`src/rtl/varint_decode_0_if.sv`:
```
// FIFO-side and stream-side signals of the varint decoder.
// slave is the decoder's view; master is the surrounding logic's view.
interface varint_decode_0_if;
    logic        varint_in_fifo_empty;
    logic [31:0] varint_in_fifo_rdata;
    logic        varint_in_fifo_pop;
    logic        varint_in_index_empty;
    logic [9:0]  varint_in_index_rdata;
    logic        varint_in_index_pop;
    logic        varint_out_valid;
    logic        varint_out_ready;
    logic [63:0] varint_out_data;
    logic        varint_out_last;
    logic        varint_out_err;

    modport master (
        output varint_in_fifo_empty, varint_in_fifo_rdata,
        output varint_in_index_empty, varint_in_index_rdata,
        output varint_out_ready,
        input  varint_in_fifo_pop, varint_in_index_pop,
        input  varint_out_valid, varint_out_data, varint_out_last, varint_out_err
    );

    modport slave (
        input  varint_in_fifo_empty, varint_in_fifo_rdata,
        input  varint_in_index_empty, varint_in_index_rdata,
        input  varint_out_ready,
        output varint_in_fifo_pop, varint_in_index_pop,
        output varint_out_valid, varint_out_data, varint_out_last, varint_out_err
    );
endinterface

```
`src/rtl/varint_decode_0.sv`:
```
// Pops a message length, then that many bytes of 32-bit words, and decodes them as
// LEB128 varints onto a valid/ready stream with last/err flags.
module varint_decode_0 #(
    parameter int MAX_BYTES = 10
) (
    input  logic               clk,
    input  logic               reset,
    varint_decode_0_if.slave   bus,
    output logic               busy
);

    localparam int KW = (MAX_BYTES > 1) ? $clog2(MAX_BYTES) : 1;

    localparam logic [1:0] IDLE   = 2'd0;
    localparam logic [1:0] FETCH  = 2'd1;
    localparam logic [1:0] DECODE = 2'd2;

    logic [1:0]    state_q, state_d;
    logic [31:0]   word_q, word_d;
    logic [1:0]    bpos_q, bpos_d;
    logic [9:0]    rem_q, rem_d;
    logic [63:0]   acc_q, acc_d;
    logic [KW-1:0] k_q, k_d;
    logic          disc_q, disc_d;
    logic          vld_q, vld_d;
    logic [63:0]   data_q, data_d;
    logic          last_q, last_d;
    logic          err_q, err_d;

    logic          index_pop, fifo_pop;
    logic          stall, last_byte, at_max, ovf, load;
    logic [7:0]    byte_v;
    logic [63:0]   acc_new, ld_data;
    logic          ld_last, ld_err;

    always_comb begin
        // NOTE: every comb output gets a default first so no path can infer a latch.
        state_d   = state_q;
        word_d    = word_q;
        bpos_d    = bpos_q;
        rem_d     = rem_q;
        acc_d     = acc_q;
        k_d       = k_q;
        disc_d    = disc_q;
        vld_d     = vld_q;
        data_d    = data_q;
        last_d    = last_q;
        err_d     = err_q;
        index_pop = 1'b0;
        fifo_pop  = 1'b0;
        load      = 1'b0;
        ld_data   = '0;
        ld_last   = 1'b0;
        ld_err    = 1'b0;

        stall     = vld_q && !bus.varint_out_ready;
        byte_v    = word_q[{bpos_q, 3'b000} +: 8];
        last_byte = (rem_q == 10'd1);
        acc_new   = acc_q | (64'(byte_v[6:0]) << (7 * k_q));
        at_max    = (k_q == KW'(MAX_BYTES - 1));
        ovf       = at_max && (byte_v[7] || (byte_v[6:1] != 6'd0));

        if (vld_q && bus.varint_out_ready) begin
            vld_d = 1'b0;
        end

        case (state_q)
            IDLE: begin
                if (!bus.varint_in_index_empty) begin
                    index_pop = 1'b1;
                    rem_d     = bus.varint_in_index_rdata;
                    state_d   = (bus.varint_in_index_rdata == 10'd0) ? IDLE : FETCH;
                end
            end
            FETCH: begin
                if (!bus.varint_in_fifo_empty) begin
                    fifo_pop = 1'b1;
                    word_d   = bus.varint_in_fifo_rdata;
                    bpos_d   = 2'd0;
                    state_d  = DECODE;
                end
            end
            DECODE: begin
                if (!stall) begin
                    rem_d = rem_q - 10'd1;
                    // An overflowed value is parked in acc until its discard run ends,
                    // so it leaves with the correct last flag as a single output.
                    if (disc_q) begin
                        if (!byte_v[7] || last_byte) begin
                            load    = 1'b1;
                            ld_data = acc_q;
                            ld_err  = 1'b1;
                            ld_last = last_byte;
                            acc_d   = '0;
                            k_d     = '0;
                            disc_d  = 1'b0;
                        end
                    end else if (ovf && byte_v[7] && !last_byte) begin
                        acc_d  = acc_new;
                        disc_d = 1'b1;
                    end else if (!byte_v[7] || last_byte || ovf) begin
                        load    = 1'b1;
                        ld_data = acc_new;
                        ld_err  = ovf || byte_v[7];
                        ld_last = last_byte;
                        acc_d   = '0;
                        k_d     = '0;
                    end else begin
                        acc_d = acc_new;
                        k_d   = k_q + KW'(1);
                    end

                    if ((bpos_q == 2'd3) || last_byte) begin
                        state_d = last_byte ? IDLE : FETCH;
                    end else begin
                        bpos_d = bpos_q + 2'd1;
                    end
                end
            end
            default: state_d = IDLE;
        endcase

        if (load) begin
            vld_d  = 1'b1;
            data_d = ld_data;
            last_d = ld_last;
            err_d  = ld_err;
        end
    end

    always_ff @(posedge clk) begin
        if (!reset) begin
            state_q <= IDLE;
            bpos_q  <= 2'd0;
            rem_q   <= '0;
            acc_q   <= '0;
            k_q     <= '0;
            disc_q  <= 1'b0;
            vld_q   <= 1'b0;
            data_q  <= '0;
            last_q  <= 1'b0;
            err_q   <= 1'b0;
        end else begin
            state_q <= state_d;
            bpos_q  <= bpos_d;
            rem_q   <= rem_d;
            acc_q   <= acc_d;
            k_q     <= k_d;
            disc_q  <= disc_d;
            vld_q   <= vld_d;
            data_q  <= data_d;
            last_q  <= last_d;
            err_q   <= err_d;
        end
    end

    // NOTE: the word buffer is pure datapath, always reloaded in FETCH before use, so it has no reset.
    always_ff @(posedge clk) begin
        word_q <= word_d;
    end

    assign bus.varint_in_index_pop = reset && index_pop;
    assign bus.varint_in_fifo_pop  = reset && fifo_pop;
    assign bus.varint_out_valid    = vld_q;
    assign bus.varint_out_data     = data_q;
    assign bus.varint_out_last     = last_q;
    assign bus.varint_out_err      = err_q;
    assign busy                    = (state_q != IDLE);

endmodule
```
`src/flat_wrapper.sv`:
```
// flat-port wrapper written by rule: the top's interface ports become plain ports
module varint_decode_0_flat 
#(
    parameter int MAX_BYTES = 10
)
  (clk, reset, busy, bus_varint_in_fifo_empty, bus_varint_in_fifo_rdata, bus_varint_in_index_empty, bus_varint_in_index_rdata, bus_varint_out_ready, bus_varint_in_fifo_pop, bus_varint_in_index_pop, bus_varint_out_valid, bus_varint_out_data, bus_varint_out_last, bus_varint_out_err);
  varint_decode_0_if bus_i ();
  input  logic clk;
  input  logic reset;
  output logic busy;
  input wire logic [$bits(bus_i.varint_in_fifo_empty)-1:0] bus_varint_in_fifo_empty;
  input wire logic [$bits(bus_i.varint_in_fifo_rdata)-1:0] bus_varint_in_fifo_rdata;
  input wire logic [$bits(bus_i.varint_in_index_empty)-1:0] bus_varint_in_index_empty;
  input wire logic [$bits(bus_i.varint_in_index_rdata)-1:0] bus_varint_in_index_rdata;
  input wire logic [$bits(bus_i.varint_out_ready)-1:0] bus_varint_out_ready;
  output wire logic [$bits(bus_i.varint_in_fifo_pop)-1:0] bus_varint_in_fifo_pop;
  output wire logic [$bits(bus_i.varint_in_index_pop)-1:0] bus_varint_in_index_pop;
  output wire logic [$bits(bus_i.varint_out_valid)-1:0] bus_varint_out_valid;
  output wire logic [$bits(bus_i.varint_out_data)-1:0] bus_varint_out_data;
  output wire logic [$bits(bus_i.varint_out_last)-1:0] bus_varint_out_last;
  output wire logic [$bits(bus_i.varint_out_err)-1:0] bus_varint_out_err;
  assign bus_i.varint_in_fifo_empty = bus_varint_in_fifo_empty;
  assign bus_i.varint_in_fifo_rdata = bus_varint_in_fifo_rdata;
  assign bus_i.varint_in_index_empty = bus_varint_in_index_empty;
  assign bus_i.varint_in_index_rdata = bus_varint_in_index_rdata;
  assign bus_i.varint_out_ready = bus_varint_out_ready;
  assign bus_varint_in_fifo_pop = bus_i.varint_in_fifo_pop;
  assign bus_varint_in_index_pop = bus_i.varint_in_index_pop;
  assign bus_varint_out_valid = bus_i.varint_out_valid;
  assign bus_varint_out_data = bus_i.varint_out_data;
  assign bus_varint_out_last = bus_i.varint_out_last;
  assign bus_varint_out_err = bus_i.varint_out_err;
  varint_decode_0 #(.MAX_BYTES(MAX_BYTES)) u_core (.clk(clk), .reset(reset), .bus(bus_i), .busy(busy));
endmodule
```
`config.mk`:
```
export PLATFORM = ihp-sg13g2
export DESIGN_NAME = varint_decode_0_flat
export DESIGN_NICKNAME = d
export VERILOG_FILES = /design/src/rtl/varint_decode_0_if.sv /design/src/rtl/varint_decode_0.sv /design/src/flat_wrapper.sv
export SDC_FILE = /design/constraint.sdc
export NUM_CORES = 1
export LEC_CHECK = 0
export ABC_AREA = 1
export BUFFER_PORTS_ARGS = -buffer_cell sg13g2_buf_2
export CAP_MARGIN = 40
export CORE_UTILIZATION = 50
export CTS_CLUSTER_DIAMETER = 50
export DETAILED_ROUTE_END_ITERATION = 8
export HOLD_SLACK_MARGIN = 0.02
export PLACE_DENSITY = 0.75
export REMOVE_ABC_BUFFERS = 1
export SYNTH_ARGS = -nofsm -noshare
export SYNTH_HDL_FRONTEND = slang
export SYNTH_SLANG_ARGS = --single-unit
export TNS_END_PERCENT = 50
```
`constraint.sdc`:
```
create_clock -name clk -period 1.9 [get_ports clk]
set_input_delay 0.095 -clock clk [delete_from_list [all_inputs] [get_ports clk]]
set_output_delay 0.095 -clock clk [all_outputs]
set_load 0.01 [all_outputs]
```
Word level (Yosys, flattened, before mapping)
Cells that the tools add are included.
{"block": "op_classes", "n_shift": 2, "bitwise_logic": 3, "n_addsub": 3, "n_reduce_logical": 29, "n_mul": 1, "muxes": 54, "n_eq_ne": 12}
{"cell": "$mux 64", "n": 10}
{"cell": "$or 64x64->64", "n": 1}
{"cell": "$shl 7x7->64", "n": 1}
{"cell": "$shiftx 32x6->8", "n": 1}
{"cell": "$mux 1", "n": 28}
{"cell": "$mux 10", "n": 2}
{"cell": "$pmux 10 s2", "n": 1}
{"cell": "$mux 4", "n": 4}
{"cell": "$mux 2", "n": 7}
{"cell": "$reduce_and 4->1", "n": 3}
{"cell": "$eq 10x1->1 const B", "n": 1}
{"cell": "$logic_not 10->1", "n": 1}
{"cell": "$ne 2x2->1 const B", "n": 5}
{"cell": "$sub 10x1->10 const B", "n": 1}
{"cell": "$reduce_bool 2->1", "n": 4}
{"cell": "$logic_and 1x1->1", "n": 7}
{"cell": "$mul 3x4->7 const A", "n": 1}
{"cell": "$pmux 2 s3", "n": 1}
{"cell": "$reduce_and 3->1", "n": 2}
{"cell": "$reduce_bool 6->1", "n": 1}
{"cell": "$logic_or 1x1->1", "n": 5}
{"cell": "$add 4x1->4 const B", "n": 1}
{"cell": "$eq 2x2->1 const B", "n": 2}
{"cell": "$eq 4x4->1 const B", "n": 1}
{"cell": "8 further kinds", "n": 13}
{"block": "word_totals", "inputBits": 47, "ff_bits": 182, "out_inout_bits": 70, "wordCells": 115}

Logic depth before layout (Yosys ltp)
Gate-level depths: netlist of the first run.
{"block": "depth", "depth_word": 11, "depth_mapped": 13, "ltp_nobuf": 11}

Worst setup path before layout of the first run
Ideal clock, no wire load.
{"block": "synth_path", "kind": "reg2reg", "startpoint": "reg u_core.bpos_q[1]", "endpoint": "reg u_core.acc_q[59]", "path_slack_ns": 0.773, "setup_time_ns": 0.121, "arrival_ns": 1.005, "synth_period_minus_slack_ns": 1.127, "path_buffers": 4, "stages_incl_launch_ff": 13, "required_ns": 1.779, "path_cell_list": "dfrbpq_1 buf_16 nand2_2 nor2b_2 nor2_1 nand2_2 a21oi_2 buf_8 nor2_2 inv_4 buf_8 buf_8 nor2_1"}
{"block": "synth_between", "elab_chain_cells": 8, "elab_cells_between_ends": 16, "classes_between": "eq/ne: 1; shift: 2; mux: 3; bitwise: 1; reduce/logical: 9"}
{"item": "start: declaration", "line_no": "varint_decode_0.sv:20", "source": "logic [1:0] bpos_q, bpos_d;"}
{"item": "start signal: assignment", "line_no": "varint_decode_0.sv:145", "source": "bpos_q <= bpos_d;"}
{"item": "$shiftx 32x6->8 (*)", "line_no": "varint_decode_0.sv:57", "source": "byte_v = word_q[{bpos_q, 3'b000} +: 8];"}
{"item": "branches (longest 7 deep; another with $shl 7x7->64)"}
{"item": "end signal: assignment", "line_no": "varint_decode_0.sv:136", "source": "acc_q <= '0;"}
{"item": "end signal: assignment", "line_no": "varint_decode_0.sv:147", "source": "acc_q <= acc_d;"}
{"item": "end: declaration", "line_no": "varint_decode_0.sv:22", "source": "logic [63:0] acc_q, acc_d;"}
Every way passes the cells marked *.
A chain may end at the register's enable or synchronous reset.

==> results.cfg, run 1 <==
[run_status]
failed_checks = max-fanout violations
outcome = finished, violations left

[logic_synthesis]
synth_top_area_share_pct = 53.74
avgSynthCellArea_um2 = 15.04
synth_common_cells = nand2_1 (197), nor2_1 (196), dfrbpq_1 (182)
yosysSeqAreaShare_pct = 53.74
ys.flop_type = dfrbpq_1
synth_top_cell_by_area = dfrbpq_1
yosysMostFrequentCell = nand2_1
syn_inst = 1103
synth.cell_area_mm2 = 0.01659
yosysUniqueCellTypes = 32
ys_ff_latch = 182
yosysWarnings = 1
yosys-top-cells-area = dfrbpq_1 (54%), nand2_1 (8.6%), nor2_1 (8.6%)

[sta]
hold_viol_final = 0
fin_skew_ps = 12.92
period_share_pct = 89.18
fin_crit_ps = 1694
worst_pin_slew_ps = 559.6
slew_headroom_pct = 77.68
maxSlewViolCount = 0
setup_tns_ps = 0
setup_viol = 0
rsz0062_at_grt = false
holdWs_ps = 120.6
fmax_mhz = 590.2
drv_fanout = 1

[layout]
drive_gt1_share_pct = 13.36
regArea_mm2 = 0.008916
nFillCells = 1627
diodes = 0
nNetsFinal = 1573
area_delta_synth_final_pct = 27.22
multiInputGateArea_mm2 = 0.006227

[floorplan]
rows = 47
initial_core_util_pct = 51.47
coreArea_mm2 = 0.03223
die_width_um = 217.2
ios = 117
taps = 0
die_y_um = 217.2
die-area_mm2 = 0.04716

[worst_hold_path]
hp-class = in -> reg
min_path_cells = 6

[run]
cap_violations = 0

[setup_path]
cp-start-kind = register
crit_fanout = 8
arrival_ps = 1600
worstSetupEndpointType = output port
worstSetupPathType = reg -> out
reg2reg_depth = 11
critPathRequiredTime_ps = 1800

[detailed_routing]
drtIter0Drc = 459
vias_per_cell = 5.251
first_pass_iters = 4
wl_per_cell_um = 21.77
ant_nets = 0
num_vias = 8055
route.detailed.drc = 0
wirelength_um = 33390

[clocking]
cts_tree = done
cts_buffers = 49
cts_max_path_buffers = 3
numClockSinks = 182
cts_setup_buffers = 0
insertion_delay_ps = 380
clkTransAtPathRegs_ps = 30
htree_levels = 5
cts.root.buffer_cell = buf_8

[placement]
io_buffer_count = 116
routabilityCongestion = 0.5384
dp_hpwl_um = 25240

[power_and_ir_drop]
cellLeakagePower_uw = 0.8155
p_total_uw = 13790
power.density_mw_per_mm2 = 653.2
ir_drop_v = 0.01141

[global_route]
grt_pass1_wl_um = 53190
grt-ovfl-total = 0
grt_pass1_vias = 8290
grtUsageTotal_pct = 9.492
antenna_found_initial = 0
grt_max_degree = 17
==> routing by layer <==
layer	wire [um]	up-vias	share of wire [%]	global-route usage (%)
Metal1	-	4353	-	-
Metal2	17970	3551	54	24.12
Metal3	14520	148	43	14.79
Metal4	883	3	2.6	0.06497
Metal5	20	-	0.060	0
==> logic make-up (layout without fill, tap and decap cells) <==
logic type      Yosys count  count (layout)  synth area share [%]
simple gates            474             474                 22.08
buf+inv                 170             420                 8.683
other cells               1             182               0.04374
xor+xnor                  3               3                0.2625
flops                   182             182                 53.74
compound gates          273             273                 15.19
==> layout make-up <==
cell class | instances | share of cell area [%]
tie | 182 | 6.258
sequential | 182 | 42.24
clock buffer | 49 | 7.126
multi-input combinational | 750 | 29.50
clock inverter | 10 | 0.2579
inverter | 106 | 2.871
timing repair buffer | 255 | 11.74
==> through the flow <==
step	worst slack (ps)	cell area (um2)	instances	util (%)
floorplan	-605.7	17070	1220	-
global placement	400.6	18810	1430	58.36
detailed placement	323.4	18810	1430	58.36
CTS	140.9	21110	1534	65.47
global route	16.15	21110	1534	65.48
finish	205.7	21110	1534	65.48
==> layout by cell type, fill, tap and decap left out <==
master	synthesis	routed
nor2b_2	2	2
and2_1	5	5
nor2_2	14	14
a221oi_1	3	3
inv_1	98	108
dlygate4sd3_1	0	45
nor4_1	2	2
nand2_2	7	7
inv_4	4	4
nor3_2	1	1
xnor2_1	3	3
nand2_1	197	197
a21oi_1	130	130
a21o_1	5	5
nand2b_2	2	2
nand4_1	1	1
inv_2	4	4
nor3_1	16	16
tiehi	1	182
buf_16	1	16
buf_8	16	33
buf_2	19	121
nand2b_1	6	6
a22oi_1	2	2
nor2_1	196	196
nor2b_1	12	12
nand3b_1	2	2
nand3_1	11	11
dfrbpq_1	182	182
buf_1	23	89
o21ai_1	132	132
a21oi_2	1	1
==> state kept, by name (all words and copies together) (netlist names) <==
register / count
u_core.acc_q: 64
u_core.word_q: 32
u_core.bus.varint_out_data: 64
u_core.rem_q: 10
u_core.k_q: 4
u_core.bus.varint_out_valid: 1
u_core.state_q: 2
u_core.disc_q: 1
u_core.bus.varint_out_last: 1
u_core.bpos_q: 2
u_core.bus.varint_out_err: 1
==> path summary, 6_finish.rpt <==
kind	from	endpoint	slack (ps)
setup / recovery	u_core.rem_q[0]	bus_varint_in_fifo_pop	210
hold / removal	bus_varint_in_index_empty	u_core.state_q[0]	120
setup reg to reg	u_core.bpos_q[0]	u_core.bus.varint_out_data[18]	320
hold reg to reg	u_core.acc_q[38]	u_core.acc_q[38]	280
==> report_power, final <==
group	switching (uW)	internal, uW
combinational	2050	1190
sequential	379	6460
clock	1210	2510
==> worst max-delay path, stage by stage (launching register included) <==
cell,delay (ps)
dfrbpq_1,220
nand2_1,70
nor2_1,70
nand3_1,130
buf_2,140
nand2_2,40
nand2b_2,60
nor2_2,70
nand2_2,110
buf_1,150
nor2_1,70
buf_2,90
==> what timing repair did <==
item	CTS	global route
gates resized for setup	0	1
endpoints found under the setup margin	0	1
endpoints found under the hold margin	48	0
hold buffers	45	0
Power figures use the tool's default switching activity.
==> run 2: changes to the inputs <==
--- a/config.mk
+++ b/config.mk
@@ -8,6 +8,7 @@
 export ABC_AREA = 1
 export BUFFER_PORTS_ARGS = -buffer_cell sg13g2_buf_2
 export CAP_MARGIN = 40
+export CORE_MARGIN = 20
 export CORE_UTILIZATION = 50
 export CTS_CLUSTER_DIAMETER = 50
 export DETAILED_ROUTE_END_ITERATION = 8
==> run 2 against run 1 <==
The flow still finishes with violations (max-fanout violations); routed wire length is 3.6% higher; core utilization fell by 0.13 points; non-clock buffer count is 3 higher; cell area about the same; critical endpoint unchanged; sequential cell count stayed put; critical path depth decreased by 1; power up 0.61%; first-iteration DRC count decreased by 29%; largest cell class unchanged; global-route usage shrank 0.16 points; clock power barely moved.
==> results.cfg, run 2 (synthesis results as in run 1) <==
[worst_hold_path]
hp-class = in -> reg
min_path_cells = 4
hp-start = bus_varint_in_index_rdata[9]
hold_end = u_core.rem_q[9]

[sta]
worst_pin_slew_ps = 505.4
setup_viol = 0
fin_crit_ps = 1639
slew_headroom_pct = 79.84
hold_viol_final = 0
rsz0062_at_grt = false
period_share_pct = 86.26
drv_fanout = 1
fmax_mhz = 610.2
setup_tns_ps = 0
fin_skew_ps = 14.20
maxSlewViolCount = 0

[setup_path]
rrSetupSlack_ps = 270
slowest_delay_ps = 190
crit_family = buffers and inverters
crit_top_cell = buf_2
cp_num_buf_inv = 4
cpMaxStageDelayCell = dfrbpq_1
reg2reg_from = u_core.bpos_q[0]
crit_fanout = 8
worstSetupPathType = reg -> out
startpoint = u_core.state_q[0]
crit_chain = inv_2 > nand2_1 > buf_1 > o21ai_1 > nand2b_2 > nor2_2 > nand2_2 > buf_2 > nor2_1 > buf_2
worstSetupEndpointType = output port
cp-start-kind = register
reg2reg_depth = 11
critPathRequiredTime_ps = 1800
r2r-end = u_core.bus.varint_out_data[19]
arrival_ps = 1540

[global_route]
grt_max_degree = 17
grt_pass1_vias = 8235
grt_pass1_wl_um = 53780
antenna_found_initial = 0
grtUsageTotal_pct = 9.330
grt-ovfl-total = 0

[detailed_routing]
first_pass_iters = 5
num_vias = 8193
drtIter0Drc = 324
wirelength_um = 34600
route.detailed.drc = 0
vias_per_cell = 5.331
ant_nets = 0
wl_per_cell_um = 22.51

[power_and_ir_drop]
cellLeakagePower_uw = 0.8184
ir_drop_v = 0.01991
power.density_mw_per_mm2 = 656.8

[placement]
dpl_cell_area_mm2 = 0.01884
dp_hpwl_um = 25940
placed_cells = 1433
io_buffer_count = 116
routabilityCongestion = 0.5281

[floorplan]
rows = 47
coreArea_mm2 = 0.03232
die-area_mm2 = 0.04936
die_y_um = 222.2
die_width_um = 222.2
taps = 0
initial_core_util_pct = 51.33
ios = 117

[clocking]
clkTransAtPathRegs_ps = 30
cts_buffers = 49
insertion_delay_ps = 380
numClockSinks = 182
cts_max_path_buffers = 3
cts_tree = done
cts.root.buffer_cell = buf_8
htree_levels = 5

[layout]
fin_area_mm2 = 0.02112
instances_no_fill = 1537
final_common_cell = nand2_1
final_cell_mix = nand2_1 (197), nor2_1 (196), dfrbpq_1 (182), tiehi (182), o21ai_1 (132)
area_delta_synth_final_pct = 27.30
nNetsFinal = 1576
utilization_pct = 65.35
drive_gt1_share_pct = 13.66
diodes = 0

[run_status]
failed_checks = max-fanout violations
outcome = finished, violations left

[run]
cap_violations = 0
run 2: cell count changes in the layout (fill, tap and decap cells not counted):
cell,change
buf_2,+5
dlygate4sd3_1,-2
run 2: stage by stage:
stage	total power (uW)	hold slack (ps)	worst slack [ps]
6_report	13870	43.39	261.1
3_3_place_gp	10000	268.8	404.6
4_1_cts	13900	23.40	111.4
3_5_place_dp	10080	274.1	356.5
5_1_grt	14540	44.45	113.4
2_1_floorplan	8690	180.6	-605.7
run 2: worst max path at each step:
stage / slack [ps] / cells past startpoint / endpoint
5_1_grt: 110 / 11 / bus_varint_in_fifo_pop
3_3_place_gp: 400 / 11 / u_core.bus.varint_out_data[8]
6_report: 260 / 10 / bus_varint_in_fifo_pop
2_1_floorplan: -610 / 7 / u_core.acc_q[1]
4_1_cts: 110 / 11 / bus_varint_in_fifo_pop
3_5_place_dp: 360 / 11 / u_core.bus.varint_out_data[24]
run 2: area by class of cell:
cell class,instances,area [um2]
clock buffers,49,1504
repair buffers,258,2491
multi-input cells,750,6227
fillers,1674,11200
clock inverters,10,54.43
inverters,106,606.0
flip-flops and latches,182,8916
tie cells,182,1321
run 2: timing repair:
item	4_1_cts	5_1_grt
resized for setup	0	0
setup endpoints to repair	0	1
hold buffers	43	0
setup buffers	0	2
hold endpoints to repair	46	0
run 2: metal layers:
layer / GRT usage [%] / wire length (um) / up-vias
Metal1: - / - / 4358
Metal2: 23.67 / 18700 / 3692
Metal3: 14.61 / 15170 / 141
Metal4: 0 / 723 / 2
Metal5: 0 / 9 / -
run 2: tightest hold or removal path, cell delays in order:
cell and delay [ps]:
buf_2 70, nor2_1 70, o21ai_1 80, nor2b_1 80
run 2: power breakdown:
group | switching (uW) | internal (uW)
sequential | 373 | 6460
clock | 1230 | 2510
combinational | 2090 | 1200
==> run 3: changes to the inputs <==
--- a/config.mk
+++ b/config.mk
@@ -13,7 +13,7 @@
 export CTS_CLUSTER_DIAMETER = 50
 export DETAILED_ROUTE_END_ITERATION = 8
 export HOLD_SLACK_MARGIN = 0.02
-export PLACE_DENSITY = 0.75
+export PLACE_DENSITY = 0.72
 export REMOVE_ABC_BUFFERS = 1
 export SYNTH_ARGS = -nofsm -noshare
 export SYNTH_HDL_FRONTEND = slang
==> constraint.sdc (replaced) <==
create_clock -name clk -period 1.82 [get_ports clk]
set_input_delay 0.091 -clock clk [delete_from_list [all_inputs] [get_ports clk]]
set_output_delay 0.091 -clock clk [all_outputs]
set_load 0.01 [all_outputs]
==> run 3 against run 2 <==
Worst hold slack gained 35 ps; largest cell class unchanged; global-route usage shrank 0.15 points; the flow still finishes with violations (max-fanout violations); die area unchanged; register-to-register slack lost 70 ps; clock power up 4%; critical endpoint is now u_core.bus.varint_out_data[44].
==> results.cfg, run 3 (synthesis results as in run 1) <==
[placement]
dp_hpwl_um = 25810
io_buffer_count = 116
dpl_cell_area_mm2 = 0.01886
pre_cts_ws_ps = 245.5
routabilityCongestion = 0.5233

[floorplan]
ios = 117
taps = 0
initial_core_util_pct = 51.33
rows = 47
coreArea_mm2 = 0.03232
die_y_um = 222.2
die_width_um = 222.2
die-area_mm2 = 0.04936

[setup_path]
critPathRequiredTime_ps = 2050
rrSetupSlack_ps = 200
worstSetupPathType = reg -> reg
crit_chain = inv_4 > nand2_1 > nor2b_1 > nor2_1 > nand2_2 > a21oi_2 > buf_2 > buf_1 > buf_2 > o21ai_1 > a21oi_1
crit_family = buffers and inverters
arrival_ps = 1840
cpMaxStageDelayCell = dfrbpq_1
cp-start-kind = register
worstSetupEndpointType = register
slowest_delay_ps = 290
crit_top_cell = buf_2
cp_num_buf_inv = 4
crit_fanout = 8

[detailed_routing]
vias_per_cell = 5.158
first_pass_iters = 5
ant_nets = 0
wl_per_cell_um = 21.77
num_vias = 7949
drtIter0Drc = 355
wirelength_um = 33550
route.detailed.drc = 0

[layout]
fin_area_mm2 = 0.02118
utilization_pct = 65.55
nFillCells = 1647
nNetsFinal = 1580
diodes = 0
final_common_cell = nand2_1
final_cell_mix = nand2_1 (197), nor2_1 (196), dfrbpq_1 (182), tiehi (182), o21ai_1 (132)
multiInputGateArea_mm2 = 0.006227
area_delta_synth_final_pct = 27.69
drive_gt1_share_pct = 14.08
regArea_mm2 = 0.008916

[sta]
worst_pin_slew_ps = 417.2
fin_crit_ps = 1618
fin_skew_ps = 31.47
setup_tns_ps = 0
slew_headroom_pct = 83.36
rsz0062_at_grt = false
period_share_pct = 88.89
setup_viol = 0
drv_fanout = 1
hold_viol_final = 0
fmax_mhz = 618.1
fin_ws_ps = 202.2
maxSlewViolCount = 0

[clocking]
clkTransAtPathRegs_ps = 30
cts_buffers = 49
htree_levels = 5
cts_tree = done
numClockSinks = 182
insertion_delay_ps = 390
cts.root.buffer_cell = buf_8
cts_max_path_buffers = 3

[global_route]
grt-ovfl-total = 0
grt_pass1_wl_um = 53310
grt_max_degree = 17
grtUsageTotal_pct = 9.182
antenna_found_initial = 0
grt_pass1_vias = 8243

[power_and_ir_drop]
power.density_mw_per_mm2 = 681.6
p_total_uw = 14440
cellLeakagePower_uw = 0.8162
ir_drop_v = 0.007240

[run_status]
outcome = finished, violations left
failed_checks = max-fanout violations

[worst_hold_path]
hp-class = in -> reg

[run]
cap_violations = 0
[run 3: final cells by class]
type / instances / share of cell area (%)
tie: 182 / 6.235
inverter: 106 / 2.869
timing repair buffer: 262 / 12.06
clock buffer: 49 / 7.100
clock inverter: 10 / 0.2569
multi-input combinational: 750 / 29.39
sequential: 182 / 42.09
[run 3: power by group]
group	switching, uW	internal [uW]
Clock	1270	2630
Sequential	383	6740
Combinational	2150	1280
Total	3800	10600
[run 3: final timing paths]
| check | startpoint | endpoint | depth (start not counted) |
|---|---|---|---|
| worst min register to register | u_core.acc_q[10] | u_core.acc_q[10] | 2 |
| worst max register to register | u_core.bpos_q[0] | u_core.bus.varint_out_data[44] | 11 |
| worst max-delay path | u_core.bpos_q[0] | u_core.bus.varint_out_data[44] | 11 |
| worst min-delay path | bus_varint_in_index_empty | u_core.state_q[0] | 6 |
[run 3: worst min-delay path, delay by kind of cell]
family,cells,cell delay (ps)
and+or+nand+nor,3,190
buffers and inverters,2,90
AOI/OAI and AO/OA,1,50
[run 3: metrics by stage]
step | hold WS, ps | instances
6_report | 78.85 | 1541
5_1_grt | 62.55 | 1541
4_1_cts | 36.42 | 1537
3_5_place_dp | 268.6 | 1434
3_3_place_gp | 266.5 | 1434
2_1_floorplan | 176.6 | 1220
[run 3: repair_timing]
action | 4_1_cts | 5_1_grt
setup endpoints to repair | 0 | 1
hold endpoints to repair | 45 | 1
hold buffers | 44 | 1
setup buffers | 0 | 3
gates resized for setup | 0 | 3
[run 3: layer usage]
layer | vias to the layer above | part of all wire, % | wire [um] | track usage [%]
Metal1 | 4358 | - | - | -
Metal2 | 3480 | 55 | 18330 | 23.05
Metal4 | 0 | 1.8 | 596 | 0.1707
Metal3 | 111 | 44 | 14620 | 14.43
Metal5 | - | 0 | 0 | 0
